**src/rtl/crtc_pkg.sv**
```systemverilog
// Shared widths, cursor mode encodings and sync-width helper for the CRT timing generator.
package crtc_pkg;

  localparam int H_W_DEF         = 8;
  localparam int V_W_DEF         = 7;
  localparam int RA_W_DEF        = 5;
  localparam int MA_W_DEF        = 14;
  localparam int CHAR_PIXELS_DEF = 8;
  localparam int SYNC_WIDTH_ZERO = 16;

  typedef enum logic [1:0] {
    CUR_STEADY  = 2'b00,
    CUR_OFF     = 2'b01,
    CUR_BLINK16 = 2'b10,
    CUR_BLINK32 = 2'b11
  } cursor_mode_e;

  typedef enum logic {
    V_ROWS   = 1'b0,
    V_ADJUST = 1'b1
  } v_phase_e;

  // A programmed width of zero means the longest pulse rather than no pulse.
  function automatic logic [4:0] sync_len(input logic [3:0] width);
    return (width == 4'd0) ? 5'(SYNC_WIDTH_ZERO) : {1'b0, width};
  endfunction

endpackage

```
**src/rtl/crtc_sync_pulse.sv**
```systemverilog
// Sync pulse stretcher: starts on trigger, stays high for the programmed number of steps.
module crtc_sync_pulse
  import crtc_pkg::*;
(
  input  logic       clk,
  input  logic       rst_n,
  input  logic       step,
  input  logic       trigger,
  input  logic [3:0] width,
  output logic       active
);

  logic [4:0] rem_q, rem_d;

  // rem_q counts the units still owed after the current one; a trigger seen while
  // the pulse is already running is ignored.
  always_comb begin
    rem_d = rem_q;
    if (step) begin
      if (rem_q != 5'd0) begin
        rem_d = rem_q - 5'd1;
      end else if (trigger) begin
        rem_d = sync_len(width) - 5'd1;
      end
    end
  end

  assign active = (rem_q != 5'd0) || trigger;

  always_ff @(posedge clk or negedge rst_n) begin
    if (!rst_n) begin
      rem_q <= '0;
    end else begin
      rem_q <= rem_d;
    end
  end

endmodule

```
**src/rtl/crtc_timing.sv**
```systemverilog
// 6845-style CRT timing generator: character clock, h/v sync and windows, ma/ra and cursor.
// state    | meaning
// V_ROWS   | scanning character rows 0..v_char_total, ra counts within the row
// V_ADJUST | extra scanlines after the last row, ra counts 0..v_adjust-1
module crtc_timing
  import crtc_pkg::*;
#(
  parameter int H_W         = H_W_DEF,
  parameter int V_W         = V_W_DEF,
  parameter int RA_W        = RA_W_DEF,
  parameter int MA_W        = MA_W_DEF,
  parameter int CHAR_PIXELS = CHAR_PIXELS_DEF
) (
  input  logic            pixel_clk,
  input  logic            reset_n,
  input  logic [H_W-1:0]  h_char_total,
  input  logic [H_W-1:0]  h_char_displayed,
  input  logic [H_W-1:0]  h_sync_pos,
  input  logic [3:0]      h_sync_width,
  input  logic [RA_W-1:0] v_char_height,
  input  logic [V_W-1:0]  v_char_total,
  input  logic [V_W-1:0]  v_char_displayed,
  input  logic [V_W-1:0]  v_sync_pos,
  input  logic [3:0]      v_sync_width,
  input  logic [RA_W-1:0] v_adjust,
  input  logic [MA_W-1:0] start_addr,
  input  logic [MA_W-1:0] cursor_addr,
  input  logic [RA_W-1:0] cursor_start,
  input  logic [RA_W-1:0] cursor_end,
  input  logic [1:0]      cursor_mode,
  output logic            char_ce,
  output logic            h_sync,
  output logic            h_active,
  output logic            v_sync,
  output logic            v_active,
  output logic            display_en,
  output logic [MA_W-1:0] ma,
  output logic [RA_W-1:0] ra,
  output logic            cursor,
  output logic            frame_start
);

  localparam int DIV_W = (CHAR_PIXELS > 1) ? $clog2(CHAR_PIXELS) : 1;
  localparam logic [DIV_W-1:0] DIV_LAST = DIV_W'(CHAR_PIXELS - 1);

  typedef struct packed {
    logic [H_W-1:0]  h_total;
    logic [H_W-1:0]  h_disp;
    logic [H_W-1:0]  h_pos;
    logic [3:0]      h_width;
    logic [RA_W-1:0] v_height;
    logic [V_W-1:0]  v_total;
    logic [V_W-1:0]  v_disp;
    logic [V_W-1:0]  v_pos;
    logic [3:0]      v_width;
    logic [RA_W-1:0] v_adj;
  } cfg_t;

  logic [DIV_W-1:0] div_q, div_d;
  logic             char_ce_q, char_ce_d;
  logic             cfg_loaded_q, cfg_loaded_d;
  cfg_t             cfg_q, cfg_d, cfg_in, cfg;
  logic [H_W-1:0]   h_char_q, h_char_d;
  logic [RA_W-1:0]  ra_cnt_q, ra_cnt_d;
  logic [V_W-1:0]   row_q, row_d;
  v_phase_e         vphase_q, vphase_d;
  logic [MA_W-1:0]  row_base_q, row_base_d;
  logic [MA_W-1:0]  ma_cnt_q, ma_cnt_d;
  logic [4:0]       frame_cnt_q, frame_cnt_d;

  logic             h_sync_q, h_sync_d, h_active_q, h_active_d;
  logic             v_sync_q, v_sync_d, v_active_q, v_active_d;
  logic             display_en_q, display_en_d, cursor_q, cursor_d;
  logic             frame_start_q, frame_start_d;
  logic [MA_W-1:0]  ma_q, ma_d;
  logic [RA_W-1:0]  ra_q, ra_d;

  logic             line_end, frame_end, h_trig, v_trig, hs_on, vs_on;
  logic             h_act, v_act, cur_en;
  logic [MA_W-1:0]  ma_cur, row_base_cur;

  always_comb begin
    cfg_in.h_total  = h_char_total;
    cfg_in.h_disp   = h_char_displayed;
    cfg_in.h_pos    = h_sync_pos;
    cfg_in.h_width  = h_sync_width;
    cfg_in.v_height = v_char_height;
    cfg_in.v_total  = v_char_total;
    cfg_in.v_disp   = v_char_displayed;
    cfg_in.v_pos    = v_sync_pos;
    cfg_in.v_width  = v_sync_width;
    cfg_in.v_adj    = v_adjust;
  end

  // Until the first character after reset has been taken, the live inputs stand in
  // for the shadow copy so the very first frame already runs on real settings.
  assign cfg          = cfg_loaded_q ? cfg_q : cfg_in;
  assign ma_cur       = cfg_loaded_q ? ma_cnt_q : start_addr;
  assign row_base_cur = cfg_loaded_q ? row_base_q : start_addr;

  assign line_end  = (h_char_q == cfg.h_total);
  assign frame_end = line_end &&
                     (((vphase_q == V_ROWS) && (ra_cnt_q == cfg.v_height) &&
                       (row_q == cfg.v_total) && (cfg.v_adj == '0)) ||
                      ((vphase_q == V_ADJUST) && (ra_cnt_q == cfg.v_adj - 1'b1)));

  assign h_trig = (h_char_q == cfg.h_pos);
  assign v_trig = (vphase_q == V_ROWS) && (row_q == cfg.v_pos) && (ra_cnt_q == '0);
  assign h_act  = (h_char_q < cfg.h_disp);
  assign v_act  = (vphase_q == V_ROWS) && (row_q < cfg.v_disp);

  crtc_sync_pulse u_h_sync (
    .clk     (pixel_clk),
    .rst_n   (reset_n),
    .step    (char_ce_q),
    .trigger (h_trig),
    .width   (cfg.h_width),
    .active  (hs_on)
  );

  crtc_sync_pulse u_v_sync (
    .clk     (pixel_clk),
    .rst_n   (reset_n),
    .step    (char_ce_q && line_end),
    .trigger (v_trig),
    .width   (cfg.v_width),
    .active  (vs_on)
  );

  always_comb begin
    case (cursor_mode)
      CUR_STEADY:  cur_en = 1'b1;
      CUR_OFF:     cur_en = 1'b0;
      CUR_BLINK16: cur_en = ~frame_cnt_q[3];
      default:     cur_en = ~frame_cnt_q[4];
    endcase
  end

  always_comb begin
    div_d         = (div_q == DIV_LAST) ? '0 : div_q + 1'b1;
    char_ce_d     = (div_d == DIV_LAST);
    cfg_loaded_d  = cfg_loaded_q | char_ce_q;
    cfg_d         = cfg_q;
    h_char_d      = h_char_q;
    ra_cnt_d      = ra_cnt_q;
    row_d         = row_q;
    vphase_d      = vphase_q;
    row_base_d    = row_base_q;
    ma_cnt_d      = ma_cnt_q;
    frame_cnt_d   = frame_cnt_q;
    h_sync_d      = h_sync_q;
    h_active_d    = h_active_q;
    v_sync_d      = v_sync_q;
    v_active_d    = v_active_q;
    display_en_d  = display_en_q;
    cursor_d      = cursor_q;
    frame_start_d = frame_start_q;
    ma_d          = ma_q;
    ra_d          = ra_q;
    if (char_ce_q) begin
      if (frame_end || !cfg_loaded_q) begin
        cfg_d = cfg_in;
      end
      h_char_d   = line_end ? '0 : h_char_q + 1'b1;
      row_base_d = row_base_cur;
      if (frame_end) begin
        ra_cnt_d    = '0;
        row_d       = '0;
        vphase_d    = V_ROWS;
        frame_cnt_d = frame_cnt_q + 1'b1;
        row_base_d  = start_addr;
        ma_cnt_d    = start_addr;
      end else if (line_end) begin
        ma_cnt_d = row_base_cur;
        if ((vphase_q == V_ADJUST) || (ra_cnt_q != cfg.v_height)) begin
          ra_cnt_d = ra_cnt_q + 1'b1;
        end else begin
          ra_cnt_d   = '0;
          row_base_d = row_base_cur + MA_W'(cfg.h_disp);
          ma_cnt_d   = row_base_cur + MA_W'(cfg.h_disp);
          if (row_q == cfg.v_total) begin
            vphase_d = V_ADJUST;
          end else begin
            row_d = row_q + 1'b1;
          end
        end
      end else begin
        ma_cnt_d = ma_cur + 1'b1;
      end
      h_sync_d      = hs_on;
      h_active_d    = h_act;
      v_sync_d      = vs_on;
      v_active_d    = v_act;
      display_en_d  = h_act && v_act;
      cursor_d      = h_act && v_act && (ma_cur == cursor_addr) &&
                      (cursor_start <= ra_cnt_q) && (ra_cnt_q <= cursor_end) && cur_en;
      frame_start_d = (h_char_q == '0) && (row_q == '0) && (ra_cnt_q == '0) &&
                      (vphase_q == V_ROWS);
      ma_d          = ma_cur;
      ra_d          = ra_cnt_q;
    end
  end

  always_ff @(posedge pixel_clk or negedge reset_n) begin
    if (!reset_n) begin
      div_q         <= '0;
      char_ce_q     <= 1'b0;
      cfg_loaded_q  <= 1'b0;
      cfg_q         <= '0;
      h_char_q      <= '0;
      ra_cnt_q      <= '0;
      row_q         <= '0;
      vphase_q      <= V_ROWS;
      row_base_q    <= '0;
      ma_cnt_q      <= '0;
      frame_cnt_q   <= '0;
      h_sync_q      <= 1'b0;
      h_active_q    <= 1'b0;
      v_sync_q      <= 1'b0;
      v_active_q    <= 1'b0;
      display_en_q  <= 1'b0;
      cursor_q      <= 1'b0;
      frame_start_q <= 1'b0;
      ma_q          <= '0;
      ra_q          <= '0;
    end else begin
      div_q         <= div_d;
      char_ce_q     <= char_ce_d;
      cfg_loaded_q  <= cfg_loaded_d;
      cfg_q         <= cfg_d;
      h_char_q      <= h_char_d;
      ra_cnt_q      <= ra_cnt_d;
      row_q         <= row_d;
      vphase_q      <= vphase_d;
      row_base_q    <= row_base_d;
      ma_cnt_q      <= ma_cnt_d;
      frame_cnt_q   <= frame_cnt_d;
      h_sync_q      <= h_sync_d;
      h_active_q    <= h_active_d;
      v_sync_q      <= v_sync_d;
      v_active_q    <= v_active_d;
      display_en_q  <= display_en_d;
      cursor_q      <= cursor_d;
      frame_start_q <= frame_start_d;
      ma_q          <= ma_d;
      ra_q          <= ra_d;
    end
  end

  assign char_ce     = char_ce_q;
  assign h_sync      = h_sync_q;
  assign h_active    = h_active_q;
  assign v_sync      = v_sync_q;
  assign v_active    = v_active_q;
  assign display_en  = display_en_q;
  assign ma          = ma_q;
  assign ra          = ra_q;
  assign cursor      = cursor_q;
  assign frame_start = frame_start_q;

endmodule

```
**config.mk**
```make
export PLATFORM = asap7
export DESIGN_NAME = crtc_timing
export DESIGN_NICKNAME = d
export VERILOG_FILES = /design/src/rtl/crtc_pkg.sv /design/src/rtl/crtc_sync_pulse.sv /design/src/rtl/crtc_timing.sv
export SDC_FILE = /design/constraint.sdc
export NUM_CORES = 1
export LEC_CHECK = 0
export ABC_CLOCK_PERIOD_IN_PS = 452
export BUFFER_PORTS_ARGS = -buffer_cell BUFx2_ASAP7_75t_R
export CAP_MARGIN = 15
export CORE_UTILIZATION = 60
export CORNER = BC
export CTS_CLUSTER_DIAMETER = 40
export DETAILED_ROUTE_END_ITERATION = 8
export PLACE_DENSITY = 0.83
export SYNTH_ARGS = -nofsm -noshare
export SYNTH_HDL_FRONTEND = slang
export SYNTH_SLANG_ARGS = --single-unit
```
**constraint.sdc**
```tcl
# times in ps, capacitances in fF
create_clock -name pixel_clk -period 452 [get_ports pixel_clk]
set_input_delay 45.2 -clock pixel_clk [delete_from_list [all_inputs] [get_ports pixel_clk]]
set_output_delay 45.2 -clock pixel_clk [all_outputs]
set_load 5 [all_outputs]
```
==> results.sh, run 1 <==
export IMPL_drt_iter0_markers=317
export IMPL_hpwl_um=2422
export IMPL_grt_pass1_wl_um=5340
export IMPL_critical_path_class="register to register"
export IMPL_async_flop_share=1.000
export IMPL_fin_setup_tns_ps=0
export IMPL_grt_pass1_vias=11180
export IMPL_synthesis_instances=1177
export IMPL_ctsResizeCount=0
export IMPL_finalSetupViolCount=0
export IMPL_ctsHtreeMaxLevel=4
export IMPL_ant_nets=0
export IMPL_slew_viol_final=10
export IMPL_seq_area_frac_synth=0.3673
export IMPL_clock_root_buffer="BUFx4"
export IMPL_core_um2=265.9
export IMPL_max_vdd_ir_drop_mv=3.976
export IMPL_n_antenna_cell=0
export IMPL_max_clock_freq_ghz=2.293
export IMPL_wl_um=3330
export IMPL_die_area_um2=341.7
export IMPL_drive_above_1_share=0.3491
export IMPL_ys_flop_type="DFFASRHQNx1"
export IMPL_die_w_um=18.49
export IMPL_grt_max_degree=90
export IMPL_synth_area_um2=163.1
export IMPL_p_per_area_nw_per_um2=7011
export IMPL_clockBufferDepth=2
export IMPL_cts_tree="done"
export IMPL_clk_pin_slew_ps=13
export IMPL_die_h_um=18.49
export IMPL_drc=0
export IMPL_routedWlPerCell_um=2.050
export IMPL_min_period_ps=436.1
export IMPL_skew_ps=6.098
export IMPL_cts_made_buffers=17
export IMPL_status="complete, but fails checks"
export IMPL_overflow=0
export IMPL_critPathRequiredTime_ps=499
export IMPL_drv_cap=0
export IMPL_violations="max-slew violations"
export IMPL_synth_avg_cell_area_um2=0.1386
export IMPL_critPathCaptureType="register"
export IMPL_relSlewSlack=-0.008869
export IMPL_area_delta_synth_final_pct=15.40
export IMPL_first_pass_iters=4
export IMPL_cts_sinks=158
export IMPL_power_mw=1.320
export IMPL_cts_setup_buffers=0
export IMPL_ys_ff_latch=158
export IMPL_clk_latency_ps=65
export IMPL_portBuffers=131
export IMPL_post_synth_num_cell_types=50
export IMPL_hold_violations=0
export IMPL_start_util=0.6132
export IMPL_nets=1598
export IMPL_yosysWarnings=1
export IMPL_p_leak_nw=106.5
export IMPL_grtUsageTotal=0.1184
export IMPL_vias=11950
export IMPL_tightestPinTransition_ps=322.8
export IMPL_hold_path_class="input pin to asynchronous set/reset pin"
export IMPL_gp_congestion=0.5771
export IMPL_crit_fanout=68
export IMPL_io_pins=132
export IMPL_worst_setup_path_start_kind="register"
export IMPL_vias_per_cell=7.359
export IMPL_rows=60
export IMPL_rsz0062_at_grt="no"
export IMPL_arrival_ps=483
export IMPL_finalCritPeriodShare=0.9649
==> layer usage <==
layer / part of all wire / track usage / vias up / routed length [µm]
M3: 0.52 / 0.2542 / 738 / 1745
M7: 0 / 0 / - / 0
M6: 0 / 0 / 0 / 0
M1: - / - / 4517 / -
M4: 0.10 / 0.02817 / 107 / 336
M2: 0.34 / 0.2651 / 6589 / 1131
M5: 0.035 / 0.02980 / 0 / 116
==> final timing paths <==
check	endpoint	slack (ps)	from	cells past startpoint
worst max-delay path	ma_cnt_q[8]$_DFFE_PN0P_	16	cfg_loaded_q$_DFF_PN0_	12
worst min-delay path	u_v_sync.rem_q[0]$_DFFE_PN0P_	1	reset_n	1
worst max register to register	ma_cnt_q[8]$_DFFE_PN0P_	16	cfg_loaded_q$_DFF_PN0_	12
worst min register to register	div_q[0]$_DFF_PN0_	39	div_q[0]$_DFF_PN0_	0
max in group asynchronous	h_char_q[5]$_DFFE_PN0P_	331	reset_n	2
min in group pixel_clk	ma_cnt_q[6]$_DFFE_PN0P_	2	start_addr[6]	3
==> critical path, cell delays in order, from the launching register on <==
cell and delay [ps]:
DFFASRHQNx1 43, BUFx6f 22, BUFx3 57, NAND2x2 28
OAI21x1 23, FAx1 33, OAI21x1 14, AO221x1 30
AND4x1 22, OA21x2 21, OR3x1 20, OA211x2 29
AOI22x1 12
==> cell usage in the layout (no fill, tap or decap), types with 13 or more instances in the layout <==
| cell | count |
|---|---|
| BUFx3 | 13 |
| AND2x2 | 49 |
| AND3x1 | 31 |
| BUFx10 | 16 |
| NOR2x1 | 135 |
| TIEHIx1 | 158 |
| AOI22x1 | 13 |
| BUFx2 | 193 |
| DFFASRHQNx1 | 158 |
| XOR2x2 | 24 |
| AND4x1 | 28 |
| OR3x1 | 35 |
| MAJx2 | 15 |
| INVx1 | 68 |
| OR2x2 | 21 |
| OAI21x1 | 47 |
| AO21x1 | 138 |
| NAND2x1 | 92 |
| AOI21x1 | 13 |
| XNOR2x2 | 57 |
| OA21x2 | 84 |
==> repair_timing <==
action                                  CTS  global route
hold buffers                             63             0
endpoints found under the setup margin    0             0
hold endpoints to repair                 63             0
==> cell usage after synthesis, drive strengths merged, types with 9 or more instances <==
library cell	count	share of area
DFFASRHQN	158	0.37
AO21	139	0.075
NOR2	135	0.072
NAND2	94	0.051
OA21	84	0.053
BUF	73	0.043
INV	69	0.019
XNOR2	59	0.058
AND2	50	0.027
OAI21	47	0.034
OR3	35	0.019
AND3	31	0.017
AND4	29	0.018
XOR2	24	0.024
OR2	21	0.011
MAJ	15	0.012
AOI21	13	0.0093
AOI22	13	0.012
AO221	11	0.0099
OA211	10	0.0072
AO32	9	0.0064
OR4	9	0.0056
==> sequential cells by signal (all words and copies together) (netlist names) <==
name,flops
cursor,1
cfg_loaded_q,1
display_en,1
frame_cnt_q,5
cfg_q,63
v_active,1
v_sync,1
u_h_sync.rem_q,5
ra_cnt_q,5
u_v_sync.rem_q,5
char_ce,1
h_active,1
h_sync,1
frame_start,1
h_char_q,8
ma_cnt_q,14
ma,14
div_q,3
ra,5
vphase_q,1
row_q,7
row_base_q,14
==> area by class of cell <==
type	instances	area (µm²)
flip-flops and latches	158	59.89
well taps	120	3.499
tie cells	158	6.911
inverters	69	3.033
repair buffers	212	16.08
fillers	1375	77.74
clock buffers	21	4.301
multi-input cells	876	93.15
clock inverters	10	1.327
==> stage by stage <==
step / instance area (µm²) / hold WS (ps) / util / cells / setup WS, ps
after global routing: 188.2 / 1.071 / 0.7077 / 1624 / 33.96
after global placement: 178.0 / 38.28 / 0.6692 / 1530 / 67.67
after CTS: 188.2 / 2.946 / 0.7077 / 1624 / 57.37
after floorplan: 169.9 / 28.30 / - / 1334 / 41.27
after detailed placement: 178.0 / 39.19 / 0.6692 / 1530 / 57.18
final: 188.2 / 1.430 / 0.7077 / 1624 / 15.88
==> cell families after synthesis <==
kind of cell	Yosys count	synth area share
AO/OA/AOI/OAI	354	0.2377
XOR/XNOR	83	0.08181
adder cells (fa/ha/maj)	16	0.01332
buffers and inverters	142	0.06124
flip-flops	158	0.3673
other	1	0.0002682
AND/OR/NAND/NOR	423	0.2384
==> report_power, final <==
group / internal [mW] / switching (mW) / total [mW]
combinational: 0.172 / 0.155 / 0.327
sequential: 0.455 / 0.0331 / 0.488
clock: 0.283 / 0.221 / 0.504
total: 0.910 / 0.409 / 1.32
No activity file was read; power rests on OpenSTA's default activity.
==> run 2: changes to the inputs <==
Settings changed: SYNTH_HIERARCHICAL from default to 1, SYNTH_MINIMUM_KEEP_SIZE from default to 0.
==> results.sh, run 2 <==
export IMPL_fin_setup_tns_ps=0
export IMPL_rrSetupSlack_ps=64
export IMPL_grt_pass1_vias=10910
export IMPL_tightestPinTransition_ps=246.9
export IMPL_clockBufferDepth=2
export IMPL_async_flop_share=1.000
export IMPL_m3_length_um=1633
export IMPL_critPathRequiredTime_ps=501
export IMPL_grt_max_degree=85
export IMPL_m2_length_um=1189
export IMPL_synthXorXnorAreaFrac=0.07974
export IMPL_routedWlPerCell_um=2.051
export IMPL_routed_wl_m4_um=407
export IMPL_clk_pin_slew_ps=14
export IMPL_cts_tree="done"
export IMPL_top_register="cfg_q"
export IMPL_instances_no_fill=1618
export IMPL_drive_above_1_share=0.3445
export IMPL_synth_comb_area_leader="simple AND/OR/NAND/NOR gates"
export IMPL_vias=12110
export IMPL_synth_compound_area_frac=0.2177
export IMPL_max_vdd_ir_drop_mv=4.406
export IMPL_rsz0062_at_grt="no"
export IMPL_power_mw=1.321
export IMPL_synth_largest_area_cell="DFFASRHQNx1"
export IMPL_r2r_start="cfg_loaded_q$_DFF_PN0_"
export IMPL_worst_setup_path_start_kind="register"
export IMPL_nets=1593
export IMPL_cts_setup_buffers=0
export IMPL_rows=60
export IMPL_io_pins=132
export IMPL_synth_most_common_cell="DFFASRHQNx1"
export IMPL_vias_per_cell=7.481
export IMPL_synth_area_um2=163.5
export IMPL_hpwl_um=2435
export IMPL_finalCritPeriodShare=0.8588
export IMPL_status="complete, no violations"
export IMPL_fin_util=0.7045
export IMPL_die_area_um2=342.5
export IMPL_r2r_cells=11
export IMPL_critical_path_class="register to register"
export IMPL_fillers=1369
export IMPL_cts_made_buffers=17
export IMPL_n_antenna_cell=0
export IMPL_die_h_um=18.51
export IMPL_layout_commonest_cell="BUFx2"
export IMPL_ctsHoldBuffers=64
export IMPL_r2r_end="cfg_q[6]$_DFFE_PN0P_"
export IMPL_clk_latency_ps=64
export IMPL_synthSimpleGateAreaFrac=0.2582
export IMPL_hold_path_class="input pin to asynchronous set/reset pin"
export IMPL_drc=0
export IMPL_wl_um=3318
export IMPL_synth_area_top_cells="DFFASRHQNx1 37%, AO21x1 7.1%, NOR2x1 7.0%, XNOR2x2 5.0%, NAND2x1 4.7%"
export IMPL_fin_ws_ps=63.81
export IMPL_ant_nets=0
export IMPL_synthTopCellsByCount="158 x DFFASRHQNx1, 132 x AO21x1, 130 x NOR2x1"
export IMPL_cts_sinks=158
export IMPL_grt_pass1_wl_um=5286
export IMPL_gp_congestion=0.5803
export IMPL_area_delta_synth_final_pct=14.98
export IMPL_finalSetupViolCount=0
export IMPL_synth_top_area_share=0.3664
export IMPL_synth_avg_cell_area_um2=0.1389
export IMPL_drt_iter0_markers=241
export IMPL_relSlewSlack=0.2284
export IMPL_place_worst_setup_slack_ps=71.59
export IMPL_largest_reg_flops=63
export IMPL_yosysWarnings=34
export IMPL_mostFrequentLayoutCells="194 x BUFx2, 158 x DFFASRHQNx1, 158 x TIEHIx1"
export IMPL_grtUsageTotal=0.1165
export IMPL_crit_fanout=32
export IMPL_min_period_ps=388.2
export IMPL_arrival_ps=437
export IMPL_max_clock_freq_ghz=2.576
export IMPL_ys_ff_latch=158
export IMPL_seq_area_frac_synth=0.3664
export IMPL_p_per_area_nw_per_um2=7030
export IMPL_dp_cells=1524
export IMPL_ctsResizeCount=0
export IMPL_clock_root_buffer="BUFx4"
export IMPL_core_um2=266.8
export IMPL_hold_violations=0
export IMPL_skew_ps=5.175
export IMPL_ctsHtreeMaxLevel=4
export IMPL_synthesis_instances=1177
export IMPL_p_leak_nw=106.0
export IMPL_critPathCaptureType="register"
export IMPL_die_w_um=18.51
export IMPL_start_util=0.6127
export IMPL_post_synth_num_cell_types=53
export IMPL_slew_viol_final=0
export IMPL_portBuffers=131
export IMPL_drv_cap=0
export IMPL_ys_flop_type="DFFASRHQNx1"
export IMPL_first_pass_iters=6
export IMPL_overflow=0
export IMPL_synth_fa_ha_area_frac=0.01249
export IMPL_top_layer_used="M5"
-- run 2: cell types whose count changed in the layout (fill, tap and decap cells not counted), sizes merged, moves of 5 or more --
cell,delta
NAND3,+7
AO22,+8
OA21,-21
NOR2,-5
OR4,+11
XNOR2,-7
XOR2,+5
AO32,-5
AND5,+5
AND4,+6
-- run 2: worst max-delay path: stages, from the launching register on --
cell and delay [ps]:
DFFASRHQNx1 54, BUFx3 40, AND2x2 30, OR3x1 21
AND4x1 14, AND5x2 29, NAND3x2 19, OAI21x1 30
AO22x2 60, BUFx6f 33, NOR2x1 10, AO21x1 12
-- run 2: routing by layer --
| metal | track usage | up-vias |
|---|---|---|
| M1 | - | 4512 |
| M2 | 0.2861 | 6631 |
| M3 | 0.2333 | 878 |
| M4 | 0.02523 | 84 |
| M5 | 0.02711 | 0 |
| M6 | 0 | 0 |
| M7 | 0 | - |
-- run 2: how the worst max path moves through the flow --
stage	start	end	slack, ps	cells past startpoint
final	cfg_loaded_q$_DFF_PN0_	cfg_q[6]$_DFFE_PN0P_	64	11
after global routing	cfg_loaded_q$_DFF_PN0_	cfg_q[5]$_DFFE_PN0P_	54	11
after CTS	cfg_loaded_q$_DFF_PN0_	cfg_q[46]$_DFFE_PN0P_	69	11
after detailed placement	cfg_loaded_q$_DFF_PN0_	cfg_q[46]$_DFFE_PN0P_	72	11
after global placement	cfg_loaded_q$_DFF_PN0_	cfg_q[40]$_DFFE_PN0P_	77	11
after floorplan	cfg_loaded_q$_DFF_PN0_	u_h_sync/rem_q[1]$_DFFE_PN0P_	81	16
-- run 2: per-stage QoR --
step | instance area (µm²) | hold slack, ps
after global routing | 188.0 | 0.9102
after detailed placement | 178.3 | 38.59
after floorplan | 170.3 | 28.30
final | 188.0 | 0.1377
after global placement | 178.0 | 38.15
after CTS | 188.0 | 3.322
-- run 2: cells by family after synthesis --
family,count (synthesis)
and+or+nand+nor,446
AOI/OAI and AO/OA,325
DFF,158
buffers and inverters,149
xor gates and xnor gates,81
adders and majority gates,15
other,3
-- run 2: power breakdown --
group          internal, mW  switching (mW)
registers             0.459          0.0339
clock network         0.250           0.223
logic                 0.190           0.165
total                 0.899           0.423
-- run 2: layout make-up --
cell class	count	area, µm²	share of cell area
multi-input combinational	867	92.89	0.4942
sequential	158	59.89	0.3186
timing repair buffer	214	16.59	0.08827
tie	158	6.911	0.03677
clock buffer	19	3.776	0.02009
tap	120	3.499	0.01862
inverter	71	3.178	0.01691
clock inverter	11	1.225	0.006516
==> run 3: changes to the inputs <==
Settings changed: CTS_BUF_LIST from default to BUFx16f_ASAP7_75t_R, GPL_ROUTABILITY_DRIVEN from default to 0.
==> results.sh, run 3 (synthesized netlist as in run 2, its figures left out) <==
export IMPL_status="complete, no violations"
export IMPL_first_pass_iters=6
export IMPL_die_area_um2=342.5
export IMPL_core_um2=266.8
export IMPL_grt_pass1_wl_um=5219
export IMPL_grtUsageTotal=0.1155
export IMPL_ctsHoldBuffers=0
export IMPL_vias_per_cell=7.624
export IMPL_relSlewSlack=0.3415
export IMPL_finalCritPeriodShare=0.8721
export IMPL_tightestPinTransition_ps=210.7
export IMPL_vias=11850
export IMPL_finalSetupViolCount=0
export IMPL_routedWlPerCell_um=2.129
export IMPL_r2r_cells=13
export IMPL_mostFrequentLayoutCells="158 x DFFASRHQNx1, 158 x TIEHIx1, 132 x AO21x1"
export IMPL_clk_latency_ps=50
export IMPL_arrival_ps=425
export IMPL_drive_above_1_share=0.3152
export IMPL_slowest_stage="DFFASRHQNx1"
export IMPL_ctsHtreeMaxLevel=4
export IMPL_drt_iter0_markers=219
export IMPL_portBuffers=131
export IMPL_grt_pass1_vias=10670
export IMPL_dp_cells=1524
export IMPL_dpl_instance_area_um2=178.3
export IMPL_die_h_um=18.51
export IMPL_drc=0
export IMPL_max_clock_freq_ghz=2.537
export IMPL_overflow=0
export IMPL_cts_setup_buffers=0
export IMPL_ant_nets=0
export IMPL_die_w_um=18.51
export IMPL_n_antenna_cell=0
export IMPL_start_util=0.6127
export IMPL_rows=60
export IMPL_critPathRequiredTime_ps=482
export IMPL_slew_viol_final=0
export IMPL_rrSetupSlack_ps=58
export IMPL_fin_setup_tns_ps=0
export IMPL_p_per_area_nw_per_um2=7821
export IMPL_hpwl_um=2435
export IMPL_instances_no_fill=1554
export IMPL_path_cells="BUFx6f, BUFx6f, NAND2x1, OA21x2, INVx1, FAx1, AOI221x1, AO211x2, AND2x2, AOI211x1, XOR2x1, AO221x1, OA21x2"
export IMPL_clock_root_buffer="BUFx16f"
export IMPL_min_period_ps=394.2
export IMPL_ctsResizeCount=0
export IMPL_critPathCaptureType="register"
export IMPL_area_delta_synth_final_pct=13.23
export IMPL_nets=1529
export IMPL_cts_tree="done"
export IMPL_p_leak_nw=105.3
export IMPL_critical_path_class="register to register"
export IMPL_clk_pin_slew_ps=11
export IMPL_r2r_end="ma_cnt_q[8]$_DFFE_PN0P_"
export IMPL_r2r_start="cfg_loaded_q$_DFF_PN0_"
export IMPL_rsz0062_at_grt="no"
export IMPL_cts_made_buffers=17
export IMPL_slowest_delay_ps=53
export IMPL_largest_reg_flops=63
export IMPL_worst_setup_path_start_kind="register"
export IMPL_crit_fanout=48
export IMPL_skew_ps=7.462
export IMPL_wl_um=3309
export IMPL_cts_sinks=158
export IMPL_hold_path_class="input pin to asynchronous set/reset pin"
export IMPL_io_pins=132
export IMPL_hold_violations=0
export IMPL_drv_cap=0
export IMPL_clockBufferDepth=2
export IMPL_final_area_um2=185.1
export IMPL_top_register="cfg_q"
export IMPL_max_vdd_ir_drop_mv=5.902
export IMPL_grt_max_degree=85
[run 3: cell count changes in the layout (fill, tap and decap cells not counted)]
| cell | before | now |
|---|---|---|
| BUFx10 | 16 | 0 |
| BUFx2 | 194 | 130 |
| BUFx8 | 1 | 0 |
| BUFx16f | 1 | 18 |
| BUFx4 | 1 | 0 |
| BUFx12 | 1 | 0 |
| INVx2 | 0 | 2 |
[run 3: per-stage QoR]
step                      power, mW  utilization  setup WS [ps]  hold WS, ps
final                         1.448       0.6937          57.83        4.953
after global routing          1.483       0.6937          52.40        5.758
after CTS                     1.449       0.6937          66.27        6.368
after detailed placement     0.8426       0.6683          71.59        38.59
after global placement       0.8387       0.6670          76.90        38.15
after floorplan              0.7680            -          81.16        28.30
[run 3: area by class of cell]
cell class,count,area [µm²]
Inverter,71,3.178
Fill cell,1396,81.72
Multi-Input combinational cell,867,92.89
Sequential cell,158,59.89
Clock inverter,13,1.341
Tie cell,158,6.911
Timing Repair Buffer,150,11.93
Clock buffer,17,5.453
Tap cell,120,3.499
[run 3: metal layers]
layer  track usage  wire [µm]  vias up
M1               -          -     4384
M2          0.2809       1171     6457
M3          0.2312       1614      920
M4         0.02614        429       87
M5         0.02876         93        0
M6               0          0        0
M7               0          0        -
[run 3: power by group]
group          switching (mW)  internal (mW)  leakage [nW]
logic                   0.163          0.181          80.2
clock network           0.249          0.360          6.38
registers              0.0338          0.461          18.7
total                   0.446           1.00           105
[run 3: worst max path at each step]
stage | start | slack [ps] | endpoint | depth (start not counted)
after floorplan | cfg_loaded_q$_DFF_PN0_ | 81 | u_h_sync/rem_q[1]$_DFFE_PN0P_ | 16
after global placement | cfg_loaded_q$_DFF_PN0_ | 77 | cfg_q[40]$_DFFE_PN0P_ | 11
after detailed placement | cfg_loaded_q$_DFF_PN0_ | 72 | cfg_q[46]$_DFFE_PN0P_ | 11
after CTS | cfg_loaded_q$_DFF_PN0_ | 66 | cfg_q[46]$_DFFE_PN0P_ | 11
after global routing | cfg_loaded_q$_DFF_PN0_ | 52 | cfg_q[22]$_DFFE_PN0P_ | 11
final | cfg_loaded_q$_DFF_PN0_ | 58 | ma_cnt_q[8]$_DFFE_PN0P_ | 13
[run 3: worst max-delay path, delay by kind of cell, from the launching register on]
| kind | cells | cell delay [ps] |
|---|---|---|
| compound gates | 6 | 141 |
| buf+inv | 3 | 72 |
| flops | 1 | 53 |
| xor+xnor | 1 | 21 |
| fa+ha+maj | 1 | 25 |
| simple gates | 2 | 45 |
